The PDK used here is ASAP7 with modified .lib files: the timing, capacitance and power values were changed, while the .lef, .gds and wire RC files are unchanged. All results below are for the modified .lib, and differ from what the original PDK gives.

===== src/rtl/project_blastn_memory_access_mc_if.sv =====
// Memory-access bus for project_blastn_memory_access_mc: the memory message
// types, plus the UGPE write channels, the sequence-reader read port, the
// 4B memory port and the completion strobe.
// The master modport is the access unit and the slave modport is its environment.
package project_blastn_memory_access_mc_pkg;
   localparam logic [2:0] MEM_TYPE_READ  = 3'd0;
   localparam logic [2:0] MEM_TYPE_WRITE = 3'd1;

   typedef struct packed {
      logic [2:0]  msg_type;
      logic [7:0]  opaque;
      logic [31:0] addr;
      logic [1:0]  len;
      logic [31:0] data;
   } mem_req_4B_t;

   typedef struct packed {
      logic [2:0]  msg_type;
      logic [7:0]  opaque;
      logic [1:0]  len;
      logic [31:0] data;
   } mem_resp_4B_t;
endpackage

interface project_blastn_memory_access_mc_if #(
   parameter int unsigned p_num_ugpe   = 4,
   parameter int unsigned p_num_fields = 4,
   parameter int unsigned p_field_bits = 8
) ();
   localparam int unsigned W  = p_num_fields * (32 + p_field_bits);
   localparam int unsigned CW = (p_num_ugpe > 1) ? $clog2(p_num_ugpe) : 1;

   logic [p_num_ugpe*W-1:0] ugpe_istream_msg;
   logic [p_num_ugpe-1:0]   ugpe_istream_val;
   logic [p_num_ugpe-1:0]   ugpe_istream_rdy;

   logic [31:0] sr_req_istream_msg;
   logic        sr_req_istream_val;
   logic        sr_req_istream_rdy;

   logic [31:0] sr_resp_istream_msg;
   logic        sr_resp_istream_val;
   logic        sr_resp_istream_rdy;

   project_blastn_memory_access_mc_pkg::mem_req_4B_t  mem_reqstream_msg;
   logic                                              mem_reqstream_val;
   logic                                              mem_reqstream_rdy;

   project_blastn_memory_access_mc_pkg::mem_resp_4B_t mem_respstream_msg;
   logic                                              mem_respstream_val;
   logic                                              mem_respstream_rdy;

   logic          done;
   logic [CW-1:0] done_chan;

   modport master (
      input  ugpe_istream_msg, ugpe_istream_val,
      output ugpe_istream_rdy,
      input  sr_req_istream_msg, sr_req_istream_val,
      output sr_req_istream_rdy,
      output sr_resp_istream_msg, sr_resp_istream_val,
      input  sr_resp_istream_rdy,
      output mem_reqstream_msg, mem_reqstream_val,
      input  mem_reqstream_rdy,
      input  mem_respstream_msg, mem_respstream_val,
      output mem_respstream_rdy,
      output done, done_chan
   );

   modport slave (
      output ugpe_istream_msg, ugpe_istream_val,
      input  ugpe_istream_rdy,
      output sr_req_istream_msg, sr_req_istream_val,
      input  sr_req_istream_rdy,
      input  sr_resp_istream_msg, sr_resp_istream_val,
      output sr_resp_istream_rdy,
      input  mem_reqstream_msg, mem_reqstream_val,
      output mem_reqstream_rdy,
      output mem_respstream_msg, mem_respstream_val,
      input  mem_respstream_rdy,
      input  done, done_chan
   );
endinterface


===== src/rtl/project_blastn_memory_access_mc.sv =====
// BLASTN memory access unit: arbitrates a sequence-reader read port and
// p_num_ugpe UGPE result channels onto one 4B memory port. Each UGPE record
// is scattered as p_num_fields back-to-back word writes.
// Define PROJECT_BLASTN_MEMACC_RR_EN for round-robin UGPE arbitration;
// the default build uses fixed priority (lowest channel index wins).
module project_blastn_memory_access_mc
   import project_blastn_memory_access_mc_pkg::*;
#(
   parameter int unsigned p_num_ugpe   = 4,
   parameter int unsigned p_num_fields = 4,
   parameter int unsigned p_field_bits = 8
) (
   input logic clk,
   input logic reset,
   project_blastn_memory_access_mc_if.master bus
);
   localparam int unsigned W  = p_num_fields * (32 + p_field_bits);
   localparam int unsigned CW = (p_num_ugpe > 1) ? $clog2(p_num_ugpe) : 1;
   localparam int unsigned NW = $clog2(p_num_fields + 1);

   typedef enum logic [2:0] {IDLE, READ, RWAIT, SEND, WRITE, WDRAIN} state_t;

   state_t                state, state_next;
   logic [31:0]           rd_addr, rd_data;
   logic [W-1:0]          rec;
   logic [CW-1:0]         chan;
   logic [NW-1:0]         issue_cnt, resp_cnt;
   logic                  take_read, take_ugpe;
   logic                  q_full, deq_rdy, deq_fire;
   logic [31:0]           q_data;
   logic                  grant_any;
   logic [CW-1:0]         grant_idx;
   logic [p_num_ugpe-1:0] grant_onehot;
   logic [W-1:0]          grant_rec;
   logic [31:0]           field_addr, field_data;

   // 1-entry pipe queue: may accept while being drained, never bypasses
   assign bus.mem_respstream_rdy = !q_full || deq_rdy;
   assign deq_fire = q_full && deq_rdy;

   // Response queue storage
   always_ff @(posedge clk) begin
      if (reset) begin
         q_full <= 1'b0;
         q_data <= '0;
      end else if (bus.mem_respstream_val && bus.mem_respstream_rdy) begin
         q_full <= 1'b1;
         q_data <= bus.mem_respstream_msg.data;
      end else if (deq_fire) begin
         q_full <= 1'b0;
      end
   end

`ifdef PROJECT_BLASTN_MEMACC_RR_EN
   logic [CW-1:0] last;

   // Last-granted pointer; reset value makes channel 0 the first searched
   always_ff @(posedge clk) begin
      if (reset) last <= CW'(p_num_ugpe - 1);
      else if (take_ugpe) last <= grant_idx;
   end
`endif

   // UGPE channel selection and the selected record
   always_comb begin
      grant_any    = 1'b0;
      grant_idx    = '0;
      grant_onehot = '0;
      grant_rec    = '0;
`ifdef PROJECT_BLASTN_MEMACC_RR_EN
      for (int unsigned k = 1; k <= p_num_ugpe; k++)
         for (int unsigned c = 0; c < p_num_ugpe; c++)
            if (!grant_any && bus.ugpe_istream_val[c] &&
                ((32'(last) + k) % p_num_ugpe) == c) begin
               grant_any = 1'b1;
               grant_idx = CW'(c);
            end
`else
      for (int unsigned c = 0; c < p_num_ugpe; c++)
         if (!grant_any && bus.ugpe_istream_val[c]) begin
            grant_any = 1'b1;
            grant_idx = CW'(c);
         end
`endif
      for (int unsigned c = 0; c < p_num_ugpe; c++)
         if (grant_idx == CW'(c)) begin
            grant_onehot[c] = grant_any;
            grant_rec       = bus.ugpe_istream_msg[c*W +: W];
         end
   end

   // Address and zero-extended data of the field currently being issued
   always_comb begin
      field_addr = '0;
      field_data = '0;
      for (int unsigned i = 0; i < p_num_fields; i++)
         if (issue_cnt == NW'(i)) begin
            field_addr = rec[p_num_fields*p_field_bits + 32*i +: 32];
            field_data = 32'(rec[i*p_field_bits +: p_field_bits]);
         end
   end

   // FSM state register
   always_ff @(posedge clk) begin
      if (reset) state <= IDLE;
      else       state <= state_next;
   end

   // FSM next state and all handshake outputs
   always_comb begin
      state_next              = state;
      take_read               = 1'b0;
      take_ugpe               = 1'b0;
      deq_rdy                 = 1'b0;
      bus.sr_req_istream_rdy  = 1'b0;
      bus.ugpe_istream_rdy    = '0;
      bus.sr_resp_istream_val = 1'b0;
      bus.sr_resp_istream_msg = '0;
      bus.mem_reqstream_val   = 1'b0;
      bus.mem_reqstream_msg   = '0;
      bus.done                = 1'b0;
      bus.done_chan           = '0;
      case (state)
         IDLE: if (!reset) begin
            if (bus.sr_req_istream_val) begin
               bus.sr_req_istream_rdy = 1'b1;
               take_read              = 1'b1;
               state_next             = READ;
            end else if (grant_any) begin
               bus.ugpe_istream_rdy = grant_onehot;
               take_ugpe            = 1'b1;
               state_next           = WRITE;
            end
         end
         READ: begin
            bus.mem_reqstream_val          = 1'b1;
            bus.mem_reqstream_msg.msg_type = MEM_TYPE_READ;
            bus.mem_reqstream_msg.addr     = rd_addr;
            if (bus.mem_reqstream_rdy) state_next = RWAIT;
         end
         RWAIT: begin
            deq_rdy = 1'b1;
            if (q_full) state_next = SEND;
         end
         SEND: begin
            bus.sr_resp_istream_val = 1'b1;
            bus.sr_resp_istream_msg = rd_data;
            if (bus.sr_resp_istream_rdy) state_next = IDLE;
         end
         WRITE: begin
            deq_rdy                        = 1'b1;
            bus.mem_reqstream_val          = 1'b1;
            bus.mem_reqstream_msg.msg_type = MEM_TYPE_WRITE;
            bus.mem_reqstream_msg.opaque   = 8'(issue_cnt);
            bus.mem_reqstream_msg.addr     = field_addr;
            bus.mem_reqstream_msg.data     = field_data;
            if (bus.mem_reqstream_rdy && issue_cnt == NW'(p_num_fields - 1))
               state_next = WDRAIN;
         end
         WDRAIN: begin
            deq_rdy = 1'b1;
            if (deq_fire && resp_cnt == NW'(p_num_fields - 1)) begin
               bus.done      = 1'b1;
               bus.done_chan = chan;
               state_next    = IDLE;
            end
         end
         default: state_next = IDLE;
      endcase
   end

   // Transaction datapath: latched request, read data and field counters
   always_ff @(posedge clk) begin
      if (reset) begin
         rd_addr   <= '0;
         rd_data   <= '0;
         rec       <= '0;
         chan      <= '0;
         issue_cnt <= '0;
         resp_cnt  <= '0;
      end else begin
         if (take_read) rd_addr <= bus.sr_req_istream_msg;
         if (state == RWAIT && deq_fire) rd_data <= q_data;
         if (take_ugpe) begin
            rec       <= grant_rec;
            chan      <= grant_idx;
            issue_cnt <= '0;
            resp_cnt  <= '0;
         end else begin
            if (state == WRITE && bus.mem_reqstream_rdy) issue_cnt <= issue_cnt + 1'b1;
            if ((state == WRITE || state == WDRAIN) && deq_fire) resp_cnt <= resp_cnt + 1'b1;
         end
      end
   end
endmodule


===== src/flat_wrapper.sv =====
// flat-port wrapper written by rule: the top's interface ports become plain ports
module project_blastn_memory_access_mc_flat import project_blastn_memory_access_mc_pkg::*;
#(
   parameter int unsigned p_num_ugpe   = 4,
   parameter int unsigned p_num_fields = 4,
   parameter int unsigned p_field_bits = 8
)
  (clk, reset, bus_ugpe_istream_msg, bus_ugpe_istream_val, bus_ugpe_istream_rdy, bus_sr_req_istream_msg, bus_sr_req_istream_val, bus_sr_req_istream_rdy, bus_sr_resp_istream_msg, bus_sr_resp_istream_val, bus_sr_resp_istream_rdy, bus_mem_reqstream_msg, bus_mem_reqstream_val, bus_mem_reqstream_rdy, bus_mem_respstream_msg, bus_mem_respstream_val, bus_mem_respstream_rdy, bus_done, bus_done_chan);
  project_blastn_memory_access_mc_if #(.p_num_ugpe(p_num_ugpe), .p_num_fields(p_num_fields), .p_field_bits(p_field_bits)) bus_i ();
  input logic clk;
  input logic reset;
  input wire logic [$bits(bus_i.ugpe_istream_msg)-1:0] bus_ugpe_istream_msg;
  input wire logic [$bits(bus_i.ugpe_istream_val)-1:0] bus_ugpe_istream_val;
  output wire logic [$bits(bus_i.ugpe_istream_rdy)-1:0] bus_ugpe_istream_rdy;
  input wire logic [$bits(bus_i.sr_req_istream_msg)-1:0] bus_sr_req_istream_msg;
  input wire logic [$bits(bus_i.sr_req_istream_val)-1:0] bus_sr_req_istream_val;
  output wire logic [$bits(bus_i.sr_req_istream_rdy)-1:0] bus_sr_req_istream_rdy;
  output wire logic [$bits(bus_i.sr_resp_istream_msg)-1:0] bus_sr_resp_istream_msg;
  output wire logic [$bits(bus_i.sr_resp_istream_val)-1:0] bus_sr_resp_istream_val;
  input wire logic [$bits(bus_i.sr_resp_istream_rdy)-1:0] bus_sr_resp_istream_rdy;
  output wire logic [$bits(bus_i.mem_reqstream_msg)-1:0] bus_mem_reqstream_msg;
  output wire logic [$bits(bus_i.mem_reqstream_val)-1:0] bus_mem_reqstream_val;
  input wire logic [$bits(bus_i.mem_reqstream_rdy)-1:0] bus_mem_reqstream_rdy;
  input wire logic [$bits(bus_i.mem_respstream_msg)-1:0] bus_mem_respstream_msg;
  input wire logic [$bits(bus_i.mem_respstream_val)-1:0] bus_mem_respstream_val;
  output wire logic [$bits(bus_i.mem_respstream_rdy)-1:0] bus_mem_respstream_rdy;
  output wire logic [$bits(bus_i.done)-1:0] bus_done;
  output wire logic [$bits(bus_i.done_chan)-1:0] bus_done_chan;
  assign bus_i.ugpe_istream_msg = bus_ugpe_istream_msg;
  assign bus_i.ugpe_istream_val = bus_ugpe_istream_val;
  assign bus_ugpe_istream_rdy = bus_i.ugpe_istream_rdy;
  assign bus_i.sr_req_istream_msg = bus_sr_req_istream_msg;
  assign bus_i.sr_req_istream_val = bus_sr_req_istream_val;
  assign bus_sr_req_istream_rdy = bus_i.sr_req_istream_rdy;
  assign bus_sr_resp_istream_msg = bus_i.sr_resp_istream_msg;
  assign bus_sr_resp_istream_val = bus_i.sr_resp_istream_val;
  assign bus_i.sr_resp_istream_rdy = bus_sr_resp_istream_rdy;
  assign bus_mem_reqstream_msg = bus_i.mem_reqstream_msg;
  assign bus_mem_reqstream_val = bus_i.mem_reqstream_val;
  assign bus_i.mem_reqstream_rdy = bus_mem_reqstream_rdy;
  assign bus_i.mem_respstream_msg = bus_mem_respstream_msg;
  assign bus_i.mem_respstream_val = bus_mem_respstream_val;
  assign bus_mem_respstream_rdy = bus_i.mem_respstream_rdy;
  assign bus_done = bus_i.done;
  assign bus_done_chan = bus_i.done_chan;
  project_blastn_memory_access_mc #(.p_num_ugpe(p_num_ugpe), .p_num_fields(p_num_fields), .p_field_bits(p_field_bits)) u_core (.clk(clk), .reset(reset), .bus(bus_i));
endmodule

===== config.mk =====
export PLATFORM = asap7
export DESIGN_NAME = project_blastn_memory_access_mc_flat
export DESIGN_NICKNAME = d
export VERILOG_FILES = /design/src/rtl/project_blastn_memory_access_mc_if.sv /design/src/rtl/project_blastn_memory_access_mc.sv /design/src/flat_wrapper.sv
export SDC_FILE = /design/constraint.sdc
export NUM_CORES = 1
export LEC_CHECK = 0
export BC_NLDM_LIB_FILES = /design/modified/asap7sc7p5t_AO_RVT_FF_nldm_211120.lib /design/modified/asap7sc7p5t_INVBUF_RVT_FF_nldm_220122.lib /design/modified/asap7sc7p5t_OA_RVT_FF_nldm_211120.lib /design/modified/asap7sc7p5t_SIMPLE_RVT_FF_nldm_211120.lib /design/modified/asap7sc7p5t_SEQ_RVT_FF_nldm_220123.lib
export BUFFER_PORTS_ARGS = -buffer_cell BUFx2_ASAP7_75t_R
export CORE_AREA = 1 1 28 28.2
export CORNER = BC
export DETAILED_ROUTE_END_ITERATION = 10
export DIE_AREA = 0 0 29 29.2
export GPL_ROUTABILITY_DRIVEN = 0
export SYNTH_ARGS = -nofsm -noshare
export SYNTH_HDL_FRONTEND = slang
export SYNTH_SLANG_ARGS = --single-unit

===== constraint.sdc =====
# times in ps, capacitances in fF
create_clock -name clk -period 180 [get_ports clk]
set_input_delay 27 -clock clk [delete_from_list [all_inputs] [get_ports clk]]
set_output_delay 27 -clock clk [all_outputs]
set_load 2 [all_outputs]

===== asap7_excerpts/config.mk =====
# From asap7/config.mk (excerpt)
# The design's config.mk overrides what is set with ?=.
export DONT_USE_CELLS          = *x1p*_ASAP7* *xp*_ASAP7*
export DONT_USE_CELLS          += SDF* ICG*
export IO_PLACER_H             ?= M4
export IO_PLACER_V             ?= M5
export MIN_ROUTING_LAYER       ?= M2
export MIN_CLK_ROUTING_LAYER   ?= M4
export MAX_ROUTING_LAYER       ?= M7

===== asap7_excerpts/tech.lef =====
# From asap7/lef/asap7_tech_1x_201209.lef (excerpt)
LAYER M1
  TYPE ROUTING ;
  DIRECTION VERTICAL ;
  PITCH 0.036 ;
  WIDTH 0.018 ;
END M1
LAYER M2
  TYPE ROUTING ;
  DIRECTION HORIZONTAL ;
  WIDTH 0.018 ;
  PITCH 0.045 0.036 ;
END M2
LAYER M3
  TYPE ROUTING ;
  DIRECTION VERTICAL ;
  PITCH 0.036 ;
  WIDTH 0.018 ;
END M3
LAYER M4
  TYPE ROUTING ;
  DIRECTION HORIZONTAL ;
  PITCH 0.048 ;
  WIDTH 0.024 ;
END M4
LAYER M5
  TYPE ROUTING ;
  DIRECTION VERTICAL ;
  PITCH 0.048 ;
  WIDTH 0.024 ;
END M5
LAYER M6
  TYPE ROUTING ;
  DIRECTION HORIZONTAL ;
  PITCH 0.064 ;
  WIDTH 0.032 ;
END M6
LAYER M7
  TYPE ROUTING ;
  DIRECTION VERTICAL ;
  PITCH 0.064 ;
  WIDTH 0.032 ;
  TYPE ROUTING ;
  DIRECTION VERTICAL ;
END M7
# From asap7/lef/asap7sc7p5t_28_R_1x_220121a.lef (excerpt)
SITE asap7sc7p5t
  CLASS CORE ;
  SIZE 0.054 BY 0.270 ;
END asap7sc7p5t

===== asap7_excerpts/setRC.tcl =====
# From asap7/setRC.tcl (excerpt)
# kohm/um and fF/um, for estimates until the routed wires are extracted.
set_layer_rc -layer M2 -resistance 4.62311E-02 -capacitance 1.84542E-01
set_layer_rc -layer M3 -resistance 3.63251E-02 -capacitance 1.53955E-01
set_layer_rc -layer M4 -resistance 2.03083E-02 -capacitance 1.89434E-01
set_layer_rc -layer M5 -resistance 1.93005E-02 -capacitance 1.71593E-01
set_layer_rc -layer M6 -resistance 1.18619E-02 -capacitance 1.76146E-01
set_layer_rc -layer M7 -resistance 1.25311E-02 -capacitance 1.47030E-01
set_wire_rc -signal -resistance 3.23151E-02 -capacitance 1.73323E-01
set_wire_rc -clock -resistance 5.13971E-02 -capacitance 1.44549E-01

===== asap7_excerpts/modified/cells.lib =====
/* modified .lib (not the original values) */
/* An excerpt, not the whole library; the values are the modified ones that the flow read. It holds,
   for a selection of cell families, the type with the most instances after synthesis of run 1. It
   also covers part of the worst setup path after synthesis of run 1. Some of that path's arcs have
   their delay table, with only the index points near the path's slews and loads. Where several
   tables fit an arc's edges, the slowest sets its delay; tables that set no delay on this path are
   left out. The other tables are samples, cut to their first index points. All files have the units
   and conditions of the first. Everything else is left out. */
/* /design/modified/asap7sc7p5t_AO_RVT_FF_nldm_211120.lib (modified) */
library (asap7sc7p5t_AO_RVT_FF_nldm_211120) {
  delay_model : table_lookup;
  capacitive_load_unit (1,ff);
  leakage_power_unit : "1pW";
  time_unit : "1ps";
  voltage_unit : "1V";
  nom_voltage : 0.77;
  lu_table_template (delay_template_7x7_x1) {
    variable_1 : input_net_transition;
    variable_2 : total_output_net_capacitance;
  }
  power_lut_template (power_template_7x7_x1) {
    variable_1 : input_transition_time;
    variable_2 : total_output_net_capacitance;
  }
  cell (AO21x1_ASAP7_75t_R) {
    area : 0.08748;
    leakage_power () {
      value : 61.5113;
    }
    pin (Y) {
      direction : output;
      function : "(A1 * A2) + (B)";
      internal_power () {
        related_pin : "B";
        when : "(!A1 * !A2)";
        rise_power (power_template_7x7_x1) {
          index_1 ("5, 10");
          index_2 ("0.72, 1.44, 2.88");
          values ( \
            "0.107124, 0.112164, 0.116534", \
            "0.101981, 0.106127, 0.110651" \
          );
        }
      }
    }
    pin (A1) {
      direction : input;
      capacitance : 0.77501;
      rise_capacitance : 0.77501;
      fall_capacitance : 0.764496;
    }
    pin (A2) {
      direction : input;
      capacitance : 0.792716;
      rise_capacitance : 0.792716;
      fall_capacitance : 0.792501;
    }
    pin (B) {
      direction : input;
      capacitance : 0.793079;
      rise_capacitance : 0.783523;
      fall_capacitance : 0.793079;
    }
  }
  cell (AO222x2_ASAP7_75t_R) {
    area : 0.17496;
    pin (Y) {
      direction : output;
      function : "(A1 * A2) + (B1 * B2) + (C1 * C2)";
      timing () {
        related_pin : "A2";
        timing_sense : positive_unate;
        timing_type : combinational;
        when : "(A1 * B1 * !B2 * C1 * !C2)";
        cell_fall (delay_template_7x7_x1) {
          index_1 ("5, 10, 20");
          index_2 ("1.44, 2.88");
          values ( \
            "30.0084, 33.0221", \
            "31.0411, 34.0628", \
            "32.8096, 35.8223" \
          );
        }
      }
    }
    pin (A1) {
      direction : input;
      capacitance : 0.765011;
      rise_capacitance : 0.755329;
      fall_capacitance : 0.765011;
    }
    pin (A2) {
      direction : input;
      capacitance : 0.722344;
      rise_capacitance : 0.722344;
      fall_capacitance : 0.722164;
    }
    pin (B1) {
      direction : input;
      capacitance : 0.760216;
      rise_capacitance : 0.751367;
      fall_capacitance : 0.760216;
    }
    pin (B2) {
      direction : input;
      capacitance : 0.702201;
      rise_capacitance : 0.702201;
      fall_capacitance : 0.701087;
    }
    pin (C1) {
      direction : input;
      capacitance : 0.815454;
      rise_capacitance : 0.815454;
      fall_capacitance : 0.815324;
    }
    pin (C2) {
      direction : input;
      capacitance : 0.761691;
      rise_capacitance : 0.761691;
      fall_capacitance : 0.752724;
    }
  }
  cell (AO32x1_ASAP7_75t_R) {
    area : 0.11664;
    pin (Y) {
      direction : output;
      function : "(A1 * A2 * A3) + (B1 * B2)";
      timing () {
        related_pin : "A3";
        timing_sense : positive_unate;
        timing_type : combinational;
        when : "(A1 * A2 * B1 * !B2)";
        cell_fall (delay_template_7x7_x1) {
          index_1 ("5, 10");
          index_2 ("0.72, 1.44");
          values ( \
            "20.9358, 23.3074", \
            "22.0664, 24.4431" \
          );
        }
      }
    }
    pin (A1) {
      direction : input;
      capacitance : 0.694916;
      rise_capacitance : 0.688791;
      fall_capacitance : 0.694916;
    }
    pin (A2) {
      direction : input;
      capacitance : 0.587171;
      rise_capacitance : 0.587171;
      fall_capacitance : 0.582985;
    }
    pin (A3) {
      direction : input;
      capacitance : 0.64681;
      rise_capacitance : 0.64681;
      fall_capacitance : 0.64229;
    }
    pin (B1) {
      direction : input;
      capacitance : 0.607386;
      rise_capacitance : 0.606449;
      fall_capacitance : 0.607386;
    }
    pin (B2) {
      direction : input;
      capacitance : 0.553861;
      rise_capacitance : 0.553861;
      fall_capacitance : 0.547444;
    }
  }
}
/* /design/modified/asap7sc7p5t_INVBUF_RVT_FF_nldm_220122.lib (modified) */
library (asap7sc7p5t_INVBUF_RVT_FF_nldm_211120) {
  lu_table_template (delay_template_7x7_x1) {
    variable_1 : input_net_transition;
    variable_2 : total_output_net_capacitance;
  }
  power_lut_template (power_template_7x7_x1) {
    variable_1 : input_transition_time;
    variable_2 : total_output_net_capacitance;
  }
  cell (BUFx2_ASAP7_75t_R) {
    area : 0.0729;
    leakage_power () {
      value : 78.2807;
    }
    pin (Y) {
      direction : output;
      function : "A";
      internal_power () {
        related_pin : "A";
        rise_power (power_template_7x7_x1) {
          index_1 ("5, 10, 20");
          index_2 ("1.44, 2.88");
          values ( \
            "0.229813, 0.240301", \
            "0.222934, 0.232066", \
            "0.217094, 0.223474" \
          );
        }
      }
    }
    pin (A) {
      direction : input;
      capacitance : 0.698221;
      rise_capacitance : 0.698221;
      fall_capacitance : 0.697814;
    }
  }
  cell (BUFx3_ASAP7_75t_R) {
    area : 0.08748;
    pin (Y) {
      direction : output;
      function : "A";
      timing () {
        related_pin : "A";
        timing_sense : positive_unate;
        timing_type : combinational;
        cell_fall (delay_template_7x7_x1) {
          index_1 ("5, 10");
          index_2 ("5.76, 11.52, 23.04");
          values ( \
            "9.07615, 11.7149, 16.7068", \
            "9.96072, 12.6005, 17.5999" \
          );
        }
      }
    }
    pin (A) {
      direction : input;
      capacitance : 0.839151;
      rise_capacitance : 0.838973;
      fall_capacitance : 0.839151;
    }
  }
  cell (INVx1_ASAP7_75t_R) {
    area : 0.04374;
    leakage_power () {
      value : 20.8744;
    }
    pin (Y) {
      direction : output;
      function : "!A";
      timing () {
        related_pin : "A";
        timing_sense : negative_unate;
        timing_type : combinational;
        cell_rise (delay_template_7x7_x1) {
          index_1 ("5, 10");
          index_2 ("0.72, 1.44");
          values ( \
            "4.06697, 5.61338", \
            "5.22433, 6.9302" \
          );
        }
      }
    }
    pin (A) {
      direction : input;
      capacitance : 0.854645;
      rise_capacitance : 0.854598;
      fall_capacitance : 0.854645;
    }
  }
}
/* /design/modified/asap7sc7p5t_OA_RVT_FF_nldm_211120.lib (modified) */
library (asap7sc7p5t_OA_RVT_FF_nldm_211120) {
  lu_table_template (delay_template_7x7_x1) {
    variable_1 : input_net_transition;
    variable_2 : total_output_net_capacitance;
  }
  cell (OA211x2_ASAP7_75t_R) {
    area : 0.11664;
    leakage_power () {
      value : 91.1921;
    }
    pin (Y) {
      direction : output;
      function : "(A1 * B * C) + (A2 * B * C)";
      timing () {
        related_pin : "A1";
        timing_sense : positive_unate;
        timing_type : combinational;
        cell_rise (delay_template_7x7_x1) {
          index_1 ("5, 10");
          index_2 ("1.44, 2.88, 5.76");
          values ( \
            "9.6795, 11.1218, 13.5038", \
            "10.3894, 11.7837, 14.1773" \
          );
        }
      }
    }
    pin (A1) {
      direction : input;
      capacitance : 0.600694;
      rise_capacitance : 0.595669;
      fall_capacitance : 0.600694;
    }
    pin (A2) {
      direction : input;
      capacitance : 0.633165;
      rise_capacitance : 0.632774;
      fall_capacitance : 0.633165;
    }
    pin (B) {
      direction : input;
      capacitance : 0.485089;
      rise_capacitance : 0.485089;
      fall_capacitance : 0.477623;
    }
    pin (C) {
      direction : input;
      capacitance : 0.49646;
      rise_capacitance : 0.49646;
      fall_capacitance : 0.487448;
    }
  }
}
/* /design/modified/asap7sc7p5t_SIMPLE_RVT_FF_nldm_211120.lib (modified) */
library (asap7sc7p5t_SIMPLE_RVT_FF_nldm_250407) {
  lu_table_template (delay_template_7x7) {
    variable_1 : input_net_transition;
    variable_2 : total_output_net_capacitance;
  }
  cell (AND2x4_ASAP7_75t_R) {
    area : 0.1458;
    pin (Y) {
      direction : output;
      function : "(A * B)";
      timing () {
        related_pin : "B";
        timing_sense : positive_unate;
        timing_type : combinational;
        cell_fall (delay_template_7x7) {
          index_1 ("5, 10, 20");
          index_2 ("5.76, 11.52");
          values ( \
            "13.7549, 17.0971", \
            "15.2031, 18.5508", \
            "17.9539, 21.3169" \
          );
        }
      }
    }
    pin (A) {
      direction : input;
      capacitance : 1.2524;
      rise_capacitance : 1.2524;
      fall_capacitance : 1.2273;
    }
    pin (B) {
      direction : input;
      capacitance : 1.2069;
      rise_capacitance : 1.20476;
      fall_capacitance : 1.2069;
    }
  }
  cell (AND3x1_ASAP7_75t_R) {
    area : 0.08748;
    cell_leakage_power : 44.4928;
    leakage_power () {
      value : 44.4928;
    }
    pin (Y) {
      direction : output;
      function : "(A * B * C)";
    }
    pin (A) {
      direction : input;
      capacitance : 0.725187;
      rise_capacitance : 0.724188;
      fall_capacitance : 0.725187;
    }
    pin (B) {
      direction : input;
      capacitance : 0.679816;
      rise_capacitance : 0.679816;
      fall_capacitance : 0.667416;
    }
    pin (C) {
      direction : input;
      capacitance : 0.716413;
      rise_capacitance : 0.716413;
      fall_capacitance : 0.703161;
    }
  }
  cell (NAND2x1_ASAP7_75t_R) {
    area : 0.08748;
    cell_leakage_power : 33.5905;
    leakage_power () {
      value : 33.5905;
    }
    pin (Y) {
      direction : output;
      function : "(!A) + (!B)";
      timing () {
        related_pin : "A";
        timing_sense : negative_unate;
        timing_type : combinational;
        cell_rise (delay_template_7x7) {
          index_1 ("5, 10, 20");
          index_2 ("0.72, 1.44, 2.88");
          values ( \
            "5.04071, 6.34218, 8.87204", \
            "6.10609, 7.41533, 9.96242", \
            "7.9913, 9.54908, 12.1966" \
          );
        }
      }
    }
    pin (A) {
      direction : input;
      capacitance : 1.20846;
      rise_capacitance : 1.20846;
      fall_capacitance : 1.17075;
    }
    pin (B) {
      direction : input;
      capacitance : 1.21022;
      rise_capacitance : 1.20841;
      fall_capacitance : 1.21022;
    }
  }
  cell (NOR2x1_ASAP7_75t_R) {
    area : 0.08748;
    cell_leakage_power : 45.4142;
    leakage_power () {
      value : 45.4142;
    }
    pin (Y) {
      direction : output;
      function : "(!A * !B)";
    }
    pin (A) {
      direction : input;
      capacitance : 1.37269;
      rise_capacitance : 1.32647;
      fall_capacitance : 1.37269;
    }
    pin (B) {
      direction : input;
      capacitance : 1.39128;
      rise_capacitance : 1.39128;
      fall_capacitance : 1.38881;
    }
  }
  cell (NOR2x2_ASAP7_75t_R) {
    area : 0.1458;
    pin (Y) {
      direction : output;
      function : "(!A * !B)";
      timing () {
        related_pin : "A";
        timing_sense : negative_unate;
        timing_type : combinational;
        cell_fall (delay_template_7x7) {
          index_1 ("5, 10");
          index_2 ("1.44, 2.88");
          values ( \
            "6.0314, 7.59694", \
            "7.34859, 8.93012" \
          );
        }
      }
    }
    pin (A) {
      direction : input;
      capacitance : 2.65647;
      rise_capacitance : 2.56886;
      fall_capacitance : 2.65647;
    }
    pin (B) {
      direction : input;
      capacitance : 2.80549;
      rise_capacitance : 2.80549;
      fall_capacitance : 2.80017;
    }
  }
  cell (OR3x1_ASAP7_75t_R) {
    area : 0.08748;
    cell_leakage_power : 33.4911;
    leakage_power () {
      value : 33.4911;
    }
    pin (Y) {
      direction : output;
      function : "(A) + (B) + (C)";
      timing () {
        related_pin : "A";
        timing_sense : positive_unate;
        timing_type : combinational;
        cell_rise (delay_template_7x7) {
          index_1 ("5, 10");
          index_2 ("0.72, 1.44");
          values ( \
            "5.09262, 6.15371", \
            "5.81002, 6.87245" \
          );
        }
      }
    }
    pin (A) {
      direction : input;
      capacitance : 0.758286;
      rise_capacitance : 0.758286;
      fall_capacitance : 0.756862;
    }
    pin (B) {
      direction : input;
      capacitance : 0.711297;
      rise_capacitance : 0.697694;
      fall_capacitance : 0.711297;
    }
    pin (C) {
      direction : input;
      capacitance : 0.749671;
      rise_capacitance : 0.734469;
      fall_capacitance : 0.749671;
    }
  }
  cell (TIELOx1_ASAP7_75t_R) {
    area : 0.04374;
    cell_leakage_power : 0.857512;
    leakage_power () {
      value : 0.857512;
    }
    pin (L) {
      direction : output;
      function : "0";
    }
  }
  cell (XNOR2x2_ASAP7_75t_R) {
    area : 0.16038;
    cell_leakage_power : 95.7063;
    leakage_power () {
      value : 95.7063;
    }
    pin (Y) {
      direction : output;
      function : "(A * B) + (!A * !B)";
      timing () {
        related_pin : "A";
        timing_sense : non_unate;
        timing_type : combinational;
        cell_rise (delay_template_7x7) {
          index_1 ("5, 10, 20");
          index_2 ("1.44, 2.88, 5.76");
          values ( \
            "12.4412, 13.8016, 16.2441", \
            "13.1344, 14.4981, 16.9381", \
            "14.3477, 15.7097, 18.156" \
          );
        }
      }
    }
    pin (A) {
      direction : input;
      capacitance : 0.941549;
      rise_capacitance : 0.935972;
      fall_capacitance : 0.941549;
    }
    pin (B) {
      direction : input;
      capacitance : 0.882476;
      rise_capacitance : 0.882476;
      fall_capacitance : 0.798849;
    }
  }
}
/* /design/modified/asap7sc7p5t_SEQ_RVT_FF_nldm_220123.lib (modified) */
library (asap7sc7p5t_SEQ_RVT_FF_nldm_220123) {
  lu_table_template (delay_template_7x7) {
    variable_1 : input_net_transition;
    variable_2 : total_output_net_capacitance;
  }
  power_lut_template (passive_power_template_7x1) {
    variable_1 : input_transition_time;
  }
  cell (DFFHQNx1_ASAP7_75t_R) {
    area : 0.2916;
    leakage_power () {
      value : 79.8699;
    }
    pin (QN) {
      direction : output;
      function : "IQN";
      timing () {
        related_pin : "CLK";
        timing_sense : non_unate;
        timing_type : rising_edge;
        cell_rise (delay_template_7x7) {
          index_1 ("5, 10, 20");
          index_2 ("0.72, 1.44");
          values ( \
            "16.8774, 18.5431", \
            "17.6639, 19.3097", \
            "18.9459, 20.6125" \
          );
        }
      }
    }
    pin (CLK) {
      direction : input;
      capacitance : 0.50113;
      rise_capacitance : 0.496751;
      fall_capacitance : 0.50113;
      internal_power () {
        when : "(!D * !QN)";
        fall_power (passive_power_template_7x1) {
          index_1 ("5, 10, 20");
          values ( \
            "0.510957, 0.506832, 0.503161" \
          );
        }
      }
    }
    pin (D) {
      direction : input;
      capacitance : 0.596496;
      rise_capacitance : 0.596496;
      fall_capacitance : 0.594486;
    }
    ff (IQN,IQNN) {
      clocked_on : "CLK";
      next_state : "!D";
    }
  }
}

(results with the modified .lib)
The excerpt's cells in the synthesized netlist of run 1
{ "synth_cell_usage": {"columns": ["lib_cell", "count", "total_area_um2"], "rows": [
  ["DFFHQNx1", 268, 78.149],
  ["INVx1", 209, 9.142],
  ["AO21x1", 200, 17.496],
  ["BUFx2", 194, 14.143],
  ["AO222x2", 160, 27.994],
  ["AO32x1", 153, 17.846],
  ["NAND2x1", 105, 9.185],
  ["OA211x2", 97, 11.314],
  ["NOR2x1", 36, 3.149],
  ["OR3x1", 16, 1.400],
  ["AND3x1", 14, 1.225],
  ["BUFx3", 14, 1.225],
  ["XNOR2x2", 3, 0.481],
  ["AND2x4", 2, 0.292],
  ["NOR2x2", 2, 0.292],
  ["TIELOx1", 1, 0.044],
  ["other types (19)", 171, 22.512],
  ["total", 1645, 215.886]
]} }

Cell delays on the worst setup path before layout of run 1
OpenSTA, ideal clock, no wires.
{ "synth_path_start": {"path_kind": "input to register", "port_arrival_ps": 27.0} }
{ "synth_path_arcs": {"columns": ["lib_cell", "arc", "edge_in_out", "input_slew_ps", "fanout", "output_load_fF", "cell_delay_ps"], "rows": [
  ["NOR2x2", "A to Y", "rise to fall", 0.0, 3, 2.76, 6.1],
  ["AND2x4", "B to Y", "fall to fall", 9.0, 8, 6.20, 15.2],
  ["BUFx4f", "A to Y", "fall to fall", 9.8, 10, 8.27, 10.0],
  ["BUFx3", "A to Y", "fall to fall", 7.5, 10, 7.22, 10.2],
  ["AO222x2", "A2 to Y", "fall to fall", 8.3, 1, 0.79, 29.3],
  ["AO21x1", "B to Y", "fall to fall", 9.2, 1, 0.64, 15.1],
  ["AO32x1", "A3 to Y", "fall to fall", 6.5, 1, 0.59, 20.9]
]} }
{ "synth_capture": {"t_arrival_ps": 133.8, "required_ps": 175.6, "path_slack_ps": 41.8} }

(results with the modified .lib)
==> results of run 1 <==
==> sequential cells by signal, summed over array words and instances (netlist names) <==
signal and flops:
u_core.resp_cnt 3, u_core.rd_data 32, u_core.rec 160, u_core.rd_addr 32, u_core.issue_cnt 3, u_core.q_full 1
u_core.state 3, u_core.chan 2, u_core.q_data 32
==> power by group through the flow <==
stage / clock [mW] / sequential, mW / combinational [mW]
after floorplan: 0 / 2.53 / 2.03
after global placement: 0 / 2.60 / 2.73
after detailed placement: 0 / 2.61 / 2.74
after CTS: 1.63 / 2.57 / 2.81
after global routing: 1.69 / 2.58 / 3.01
final: 1.61 / 2.56 / 2.88
==> cell usage after synthesis, types with 11 or more instances <==
library cell / count
AO32x1: 153
AO222x2: 160
OR3x1: 16
AND3x1: 14
INVx1: 209
OA211x2: 97
AO21x1: 200
OAI21x1: 35
AND2x2: 11
NAND2x1: 105
BUFx2: 194
BUFx3: 14
DFFHQNx1: 268
OA22x2: 64
OAI22x1: 18
NOR2x1: 36
==> worst reg2reg max path, stage delays in order (launching register included) <==
cell and delay (ps):
DFFHQNx2 23, BUFx3 10, AND3x4 23, AND3x4 20
NOR2x2 9, BUFx6f 10, AO32x1 79
==> cell families (layout without fill, tap and decap cells) <==
group | Yosys count | in the layout | share of synthesized area, %
flip-flops | 268 | 268 | 36.2
buffers and inverters | 430 | 1212 | 12.2
other | 1 | 33 | 0.0203
AND/OR/NAND/NOR | 200 | 200 | 8.39
AO/OA/AOI/OAI | 743 | 743 | 42.9
XOR/XNOR | 3 | 3 | 0.223
==> per-layer routing <==
metal  vias up  part of all wire, %  GRT usage (%)
M1        7851                    -              -
M2       11000                   34           24.9
M3        1950                   45           22.4
M4         491                   14           5.99
M5           2                  7.7           5.27
M6           0                0.011              0
M7           -                    0              0
==> what timing repair did <==
item / 4_1_cts / 5_1_grt
pin swaps: 8 / 34
resized for setup: 20 / 41
gates cloned: 0 / 7
hold endpoints to repair: 55 / 1
endpoints found under the setup margin: 40 / 79
setup buffers: 6 / 9
hold buffers: 55 / 1
==> cell type report <==
class | count | share of cell area [%]
Clock buffer | 20 | 1.69
Timing Repair Buffer | 978 | 26.3
Clock inverter | 4 | 0.201
Multi-Input combinational cell | 946 | 38.6
Sequential cell | 268 | 27.0
Tap cell | 251 | 2.52
Inverter | 210 | 3.22
Tie cell | 33 | 0.498
==> how the worst min path moves through the flow <==
stage	startpoint	to	slack, ps	depth (start not counted)
after detailed placement	u_core.rec[10]$_SDFFE_PP0P_	u_core.rec[10]$_SDFFE_PP0P_	27	2
after global placement	u_core.rec[10]$_SDFFE_PP0P_	u_core.rec[10]$_SDFFE_PP0P_	27	2
after floorplan	u_core.rec[10]$_SDFFE_PP0P_	u_core.rec[10]$_SDFFE_PP0P_	22	2
after CTS	bus_mem_respstream_msg[23]	u_core.q_data[23]$_SDFFE_PP0P_	0.1	2
after global routing	bus_mem_respstream_msg[14]	u_core.q_data[14]$_SDFFE_PP0P_	0.04	2
final	bus_mem_respstream_msg[15]	u_core.q_data[15]$_SDFFE_PP0P_	2	2
==> through the flow <==
step / area (um^2) / power, mW
2_1_floorplan: 217 / 4.56
3_3_place_gp: 277 / 5.33
3_5_place_dp: 277 / 5.35
4_1_cts: 287 / 7.01
5_1_grt: 290 / 7.28
6_report: 290 / 7.05
==> metrics.txt, run 1 <==
Initial Util 29.7%; largest net degree at the start of global routing 103; CP required 153 ps; most common cell after layout, fill and taps aside BUFx2; final setup margin -0.580 ps; die height between 20 and 30 um; sw frac 39.5%; total grt overflow 0; top post-synthesis cells by area DFFHQNx1 36%, AO222x2 13%, AO32x1 8.3%; M2 Wirelength 3.07 mm; reg-to-reg slack, setup 2 ps; internal power 4.27 mW; Worst-path clk slew around 9.5 ps; diodes inserted 0; post-synthesis cell area 216 um^2; CP endpoint bus_mem_reqstream_msg[65]; Worst Setup Path Type reg2out; Finished Layout Cells 2,710; cell taking the most area after synthesis DFFHQNx1; share of cells above drive strength 1 56.3%; Worst setup SP type flop; ys flop type DFFHQNx1; initial drt markers between 600 and 700; cts bufs inserted 14; post-synthesis area per instance 0.131 um^2; CP max-delay cell DFFHQNx1; port buffer count 800; TritonCTS sink count 268; Buffers & Inverters on Critical Path 3; DRT Wirelength 9.00 mm; Syn-to-layout area delta 34.3%; CP Max Fanout 20; antenna viol nets, final 0; placed insts roughly 2,600; Tcrit/Tclk final 100%; Setup TNS Final -0.580 ps; hold crit path type in2reg; Global Route Usage Sum 11.9%; Clk network pwr share 22.9%; crit path cell chain INVx2 -> OR3x2 -> BUFx10 -> OA22x2 -> AO21x2 -> OAI21x1 -> BUFx3; switching power 2.78 mW; nets 3,178; commonest non-fill, non-tap cells in the layout 849 x BUFx2, 263 x DFFHQNx1, 203 x INVx1; asr flop ratio synth 0%; worst rel slew slack 63.7%; Final Critical Period 181 ps; Via density 7.85; per-cell routed wire length around 3.3 um; CP Data Arrival Time approximately 150 ps; M4 routed WL between 1 and 1.5 mm; Max-Cap Viols 0; Worst R2R Start u_core.state[0]$_SDFFE_PP0P_; register area between 70 and 80 um^2; vias in the first global route just under 20,000; synthesized instance count 1,645; Util after Layout 39.9%; yosys synthesis warning count 1; multi-input logic area 112 um^2; IO Pins 847; LEAKAGE 132 nW; M3 WL post-DR 4.01 mm; first-pass GRT wire length 12.3 mm; Seq/Total Area, Yosys 36.2%; sequential power share between 30% and 40%; synth unique cells 35; RSZ-0062 raised after global routing true; failing checks negative setup slack; die width 29 um; FMAX 5.54 GHz; fillers 3,694; clk_skew 3.26 ps; worst flop-to-flop path endpoint u_core.rec[122]$_SDFFE_PP0P_; DP Worst Slack 0.722 ps; CTS tree built; Yosys top cell area share 36.2%; DRC viols 0; Final Max Tran Viols 0; power density over cell area 24,300 mW/mm^2; H-tree depth 1; logic gate share of total power 40.8%; top cell family by delay on the critical path compound AO/OA/AOI/OAI gates; row cnt 100; max incr delay on CP 22 ps; drt pass-1 iters 4; Final Hold Vio Count 0; CP Depth 7; Worst setup EP type output pin; Max clock buf depth 3; flops & latches, synth 268; Clock Latency Late Sink 35 ps; Register-to-Register Path Depth 6; via count 21,300; Final HPWL DP just over 7 mm; # setup viols final 1; Root Driver BUFx8; Worst Setup SP u_core.issue_cnt[2]$_SDFFE_PP0P_; Peak VDD IR 0.0150 V; core area 728 um^2; slew of the pin with the lowest slew margin around 120 ps; worst hold slack between 2 and 2.5 ps; run status finished with violations; DIE AREA 847 um^2
No activity file was read; power rests on OpenSTA's default activity.
==> inputs of run 2 (changes only) <==
--- a/config.mk
+++ b/config.mk
@@ -7,11 +7,14 @@
 export LEC_CHECK = 0
 export BC_NLDM_LIB_FILES = /design/modified/asap7sc7p5t_AO_RVT_FF_nldm_211120.lib /design/modified/asap7sc7p5t_INVBUF_RVT_FF_nldm_220122.lib /design/modified/asap7sc7p5t_OA_RVT_FF_nldm_211120.lib /design/modified/asap7sc7p5t_SIMPLE_RVT_FF_nldm_211120.lib /design/modified/asap7sc7p5t_SEQ_RVT_FF_nldm_220123.lib
 export BUFFER_PORTS_ARGS = -buffer_cell BUFx2_ASAP7_75t_R
-export CORE_AREA = 1 1 28 28.2
+export CELL_PAD_IN_SITES_DETAIL_PLACEMENT = 1
+export CELL_PAD_IN_SITES_GLOBAL_PLACEMENT = 1
+export CORE_AREA = 1 1 27.9 28.1
 export CORNER = BC
 export DETAILED_ROUTE_END_ITERATION = 10
-export DIE_AREA = 0 0 29 29.2
+export DIE_AREA = 0 0 28.9 29.1
 export GPL_ROUTABILITY_DRIVEN = 0
+export PLACE_DENSITY_LB_ADDON = 0.1
 export SYNTH_ARGS = -nofsm -noshare
 export SYNTH_HDL_FRONTEND = slang
 export SYNTH_SLANG_ARGS = --single-unit
(results with the modified .lib)
==> run 2 against run 1 <==
The run now ends clean. Critical endpoint is now bus_mem_reqstream_msg[60]. Critical path depth is the same. Non-clock buffer count stayed put. Die area is 0.69% lower. Final cell count barely moved. Combinational power up 1%.
==> metrics.txt, run 2 (synthesis gave the netlist of run 1 again) <==
DP Worst Slack -4.09 ps (-4.81 ps); cts bufs inserted 15 (+1); Final HPWL DP 7.37 mm (+2.1%); LEAKAGE 132 nW (-0.28%); most flop-heavy register u_core.rec; Worst setup SP type flop; row cnt 100 (unchanged); DRT Wirelength 9.26 mm (+2.9%); CP Max Fanout 16 (-20%); CP max-delay cell DFFHQNx1; Worst setup EP type output pin; share of cells above drive strength 1 56.4% (+0.099 points); fillers 4,652 (+26%); TritonCTS sink count 268 (unchanged); sw frac 38.9% (-0.56 points); Peak VDD IR 0.0134 V (-11%); logic gate share of total power 40.6% (-0.2 points); H-tree depth 1 (unchanged); Setup TNS Final 0 ps (+0.580 ps); DIE AREA 841 um^2 (-0.69%); # setup viols final 0 (-1); core area 725 um^2 (-0.40%); IO Pins 847 (unchanged); Max clock buf depth 3 (unchanged); final setup margin 4.58 ps (+5.16 ps); crit path cell chain INVx2 -> OR3x2 -> BUFx4f -> OA22x2 -> AO21x2 -> OAI21x1 -> BUFx3; CP required 153 ps (about the same); placed cell area 276 um^2 (-0.24%); CP Data Arrival Time 148 ps (-5 ps); Tcrit/Tclk final 97.5% (-2.9 points); top cell family by delay on the critical path compound AO/OA/AOI/OAI gates; Global Route Usage Sum 12.4% (+0.55 points); run status complete, no violations; Via density 7.82 (-0.38%); per-cell routed wire length 3.42 um (+2.9%); CTS tree built; power density over cell area 24,800 mW/mm^2 (+2.0%); internal power 4.40 mW (+3.0%); total grt overflow 0 (unchanged); Buffers & Inverters on Critical Path 3 (unchanged); Syn-to-layout area delta 34.4% (about the same); M4 routed WL 960 um (-21%); worst rel slew slack 57.9% (-5.8 points); diodes inserted 0 (unchanged); DRC viols 0 (unchanged); die width 28.9 um (-0.34%); max incr delay on CP 22 ps (about the same); worst hold path depth 3 (+1); first-pass GRT wire length 12.8 mm (+4.5%); largest net degree at the start of global routing 54 (-48%); Clk network pwr share 23.9% (+1.0 points); number of flip-flops in the largest register 160 (unchanged); Final Critical Period 175 ps (-5.16 ps); port buffer count 800 (unchanged); clk_skew 4.60 ps (+1.33 ps); nets 3,179 (+0.031%); Register-to-Register Path Depth 5 (-1); hold crit path type in2reg; Worst-path clk slew 12 ps (+2 ps); Initial Util 29.8% (+0.12 points); via count 21,200 (-0.34%); drt pass-1 iters 4 (unchanged); slew of the pin with the lowest slew margin 135 ps (+18.7 ps); M2 Wirelength 3.56 mm (+16%); Max-Cap Viols 0 (unchanged); Util after Layout 40.0% (+0.17 points); FMAX 5.70 GHz (+2.9%); M3 WL post-DR 3.96 mm (-1.2%); post-route cell area 290 um^2 (about the same); antenna viol nets, final 0 (unchanged); Root Driver BUFx8; Final Max Tran Viols 0 (unchanged); initial drt markers 667 (-1.3%); Clock Latency Late Sink 36 ps (about the same); sequential power share 35.6% (-0.7 points); Final Hold Vio Count 0 (unchanged); CP Depth 7 (unchanged); switching power 2.80 mW (+0.60%); Worst Setup Path Type reg2out; most common cell after layout, fill and taps aside BUFx2; commonest non-fill, non-tap cells in the layout 862 x BUFx2, 263 x DFFHQNx1, 201 x INVx1; vias in the first global route 20,400 (+2.5%); die height 29.1 um (-0.34%)
==> run 2: routing by layer <==
metal	vias up	track usage [%]
M2	11300	27.2
M5	2	6.28
M1	7853	-
M3	1524	22.5
M7	-	0
M4	494	5.60
M6	0	0
==> run 2: worst paths after layout <==
path / start / endpoint / slack (ps)
min: bus_mem_respstream_val / u_core.q_full$_SDFFE_PP0P_ / 5
min reg2reg: u_core.q_data[31]$_SDFFE_PP0P_ / u_core.rd_data[31]$_SDFFE_PP0P_ / 24
max reg2reg: u_core.state[1]$_SDFFE_PP0P_ / u_core.rec[155]$_SDFFE_PP0P_ / 15
max: u_core.issue_cnt[2]$_SDFFE_PP0P_ / bus_mem_reqstream_msg[60] / 5
==> run 2: power by group through the flow <==
| stage | sequential, mW | clock [mW] | combinational [mW] |
|---|---|---|---|
| after floorplan | 2.53 | 0 | 2.03 |
| final | 2.56 | 1.72 | 2.92 |
| after CTS | 2.58 | 1.75 | 2.85 |
| after global placement | 2.61 | 0 | 2.77 |
| after global routing | 2.59 | 1.80 | 3.06 |
| after detailed placement | 2.61 | 0 | 2.79 |
==> run 2: area by class of cell <==
| class | instances | area, um^2 | share of cell area (%) |
|---|---|---|---|
| repair buffers | 978 | 75.8 | 26.1 |
| flip-flops and latches | 268 | 78.2 | 27.0 |
| inverters | 210 | 9.33 | 3.22 |
| clock inverters | 1 | 0.321 | 0.111 |
| tie cells | 33 | 1.44 | 0.498 |
| multi-input cells | 946 | 112 | 38.6 |
| well taps | 251 | 7.32 | 2.52 |
| clock buffers | 24 | 5.73 | 1.98 |
==> run 2: timing repair <==
| action | in CTS | in global routing |
|---|---|---|
| cloned | 1 | 4 |
| pin swaps | 6 | 21 |
| setup endpoints to repair | 48 | 42 |
| hold buffers | 55 | 8 |
| hold endpoints to repair | 55 | 8 |
| setup buffers | 5 | 10 |
| gates resized for setup | 26 | 34 |
==> run 2: worst reg2reg max path: cells and delay by family (launching register included) <==
family,cells,stage delay [ps]
flops,1,26
compound gates,1,45
simple gates,3,71
buf+inv,1,18
==> run 2: metrics by stage <==
step / power, mW / instances / hold WS (ps)
floorplan: 4.56 / 1677 / 21.6
global placement: 5.37 / 2605 / 25.9
detailed placement: 5.40 / 2605 / 25.7
CTS: 7.17 / 2691 / 0.175
global route: 7.44 / 2711 / 1.33
finish: 7.20 / 2711 / 4.64
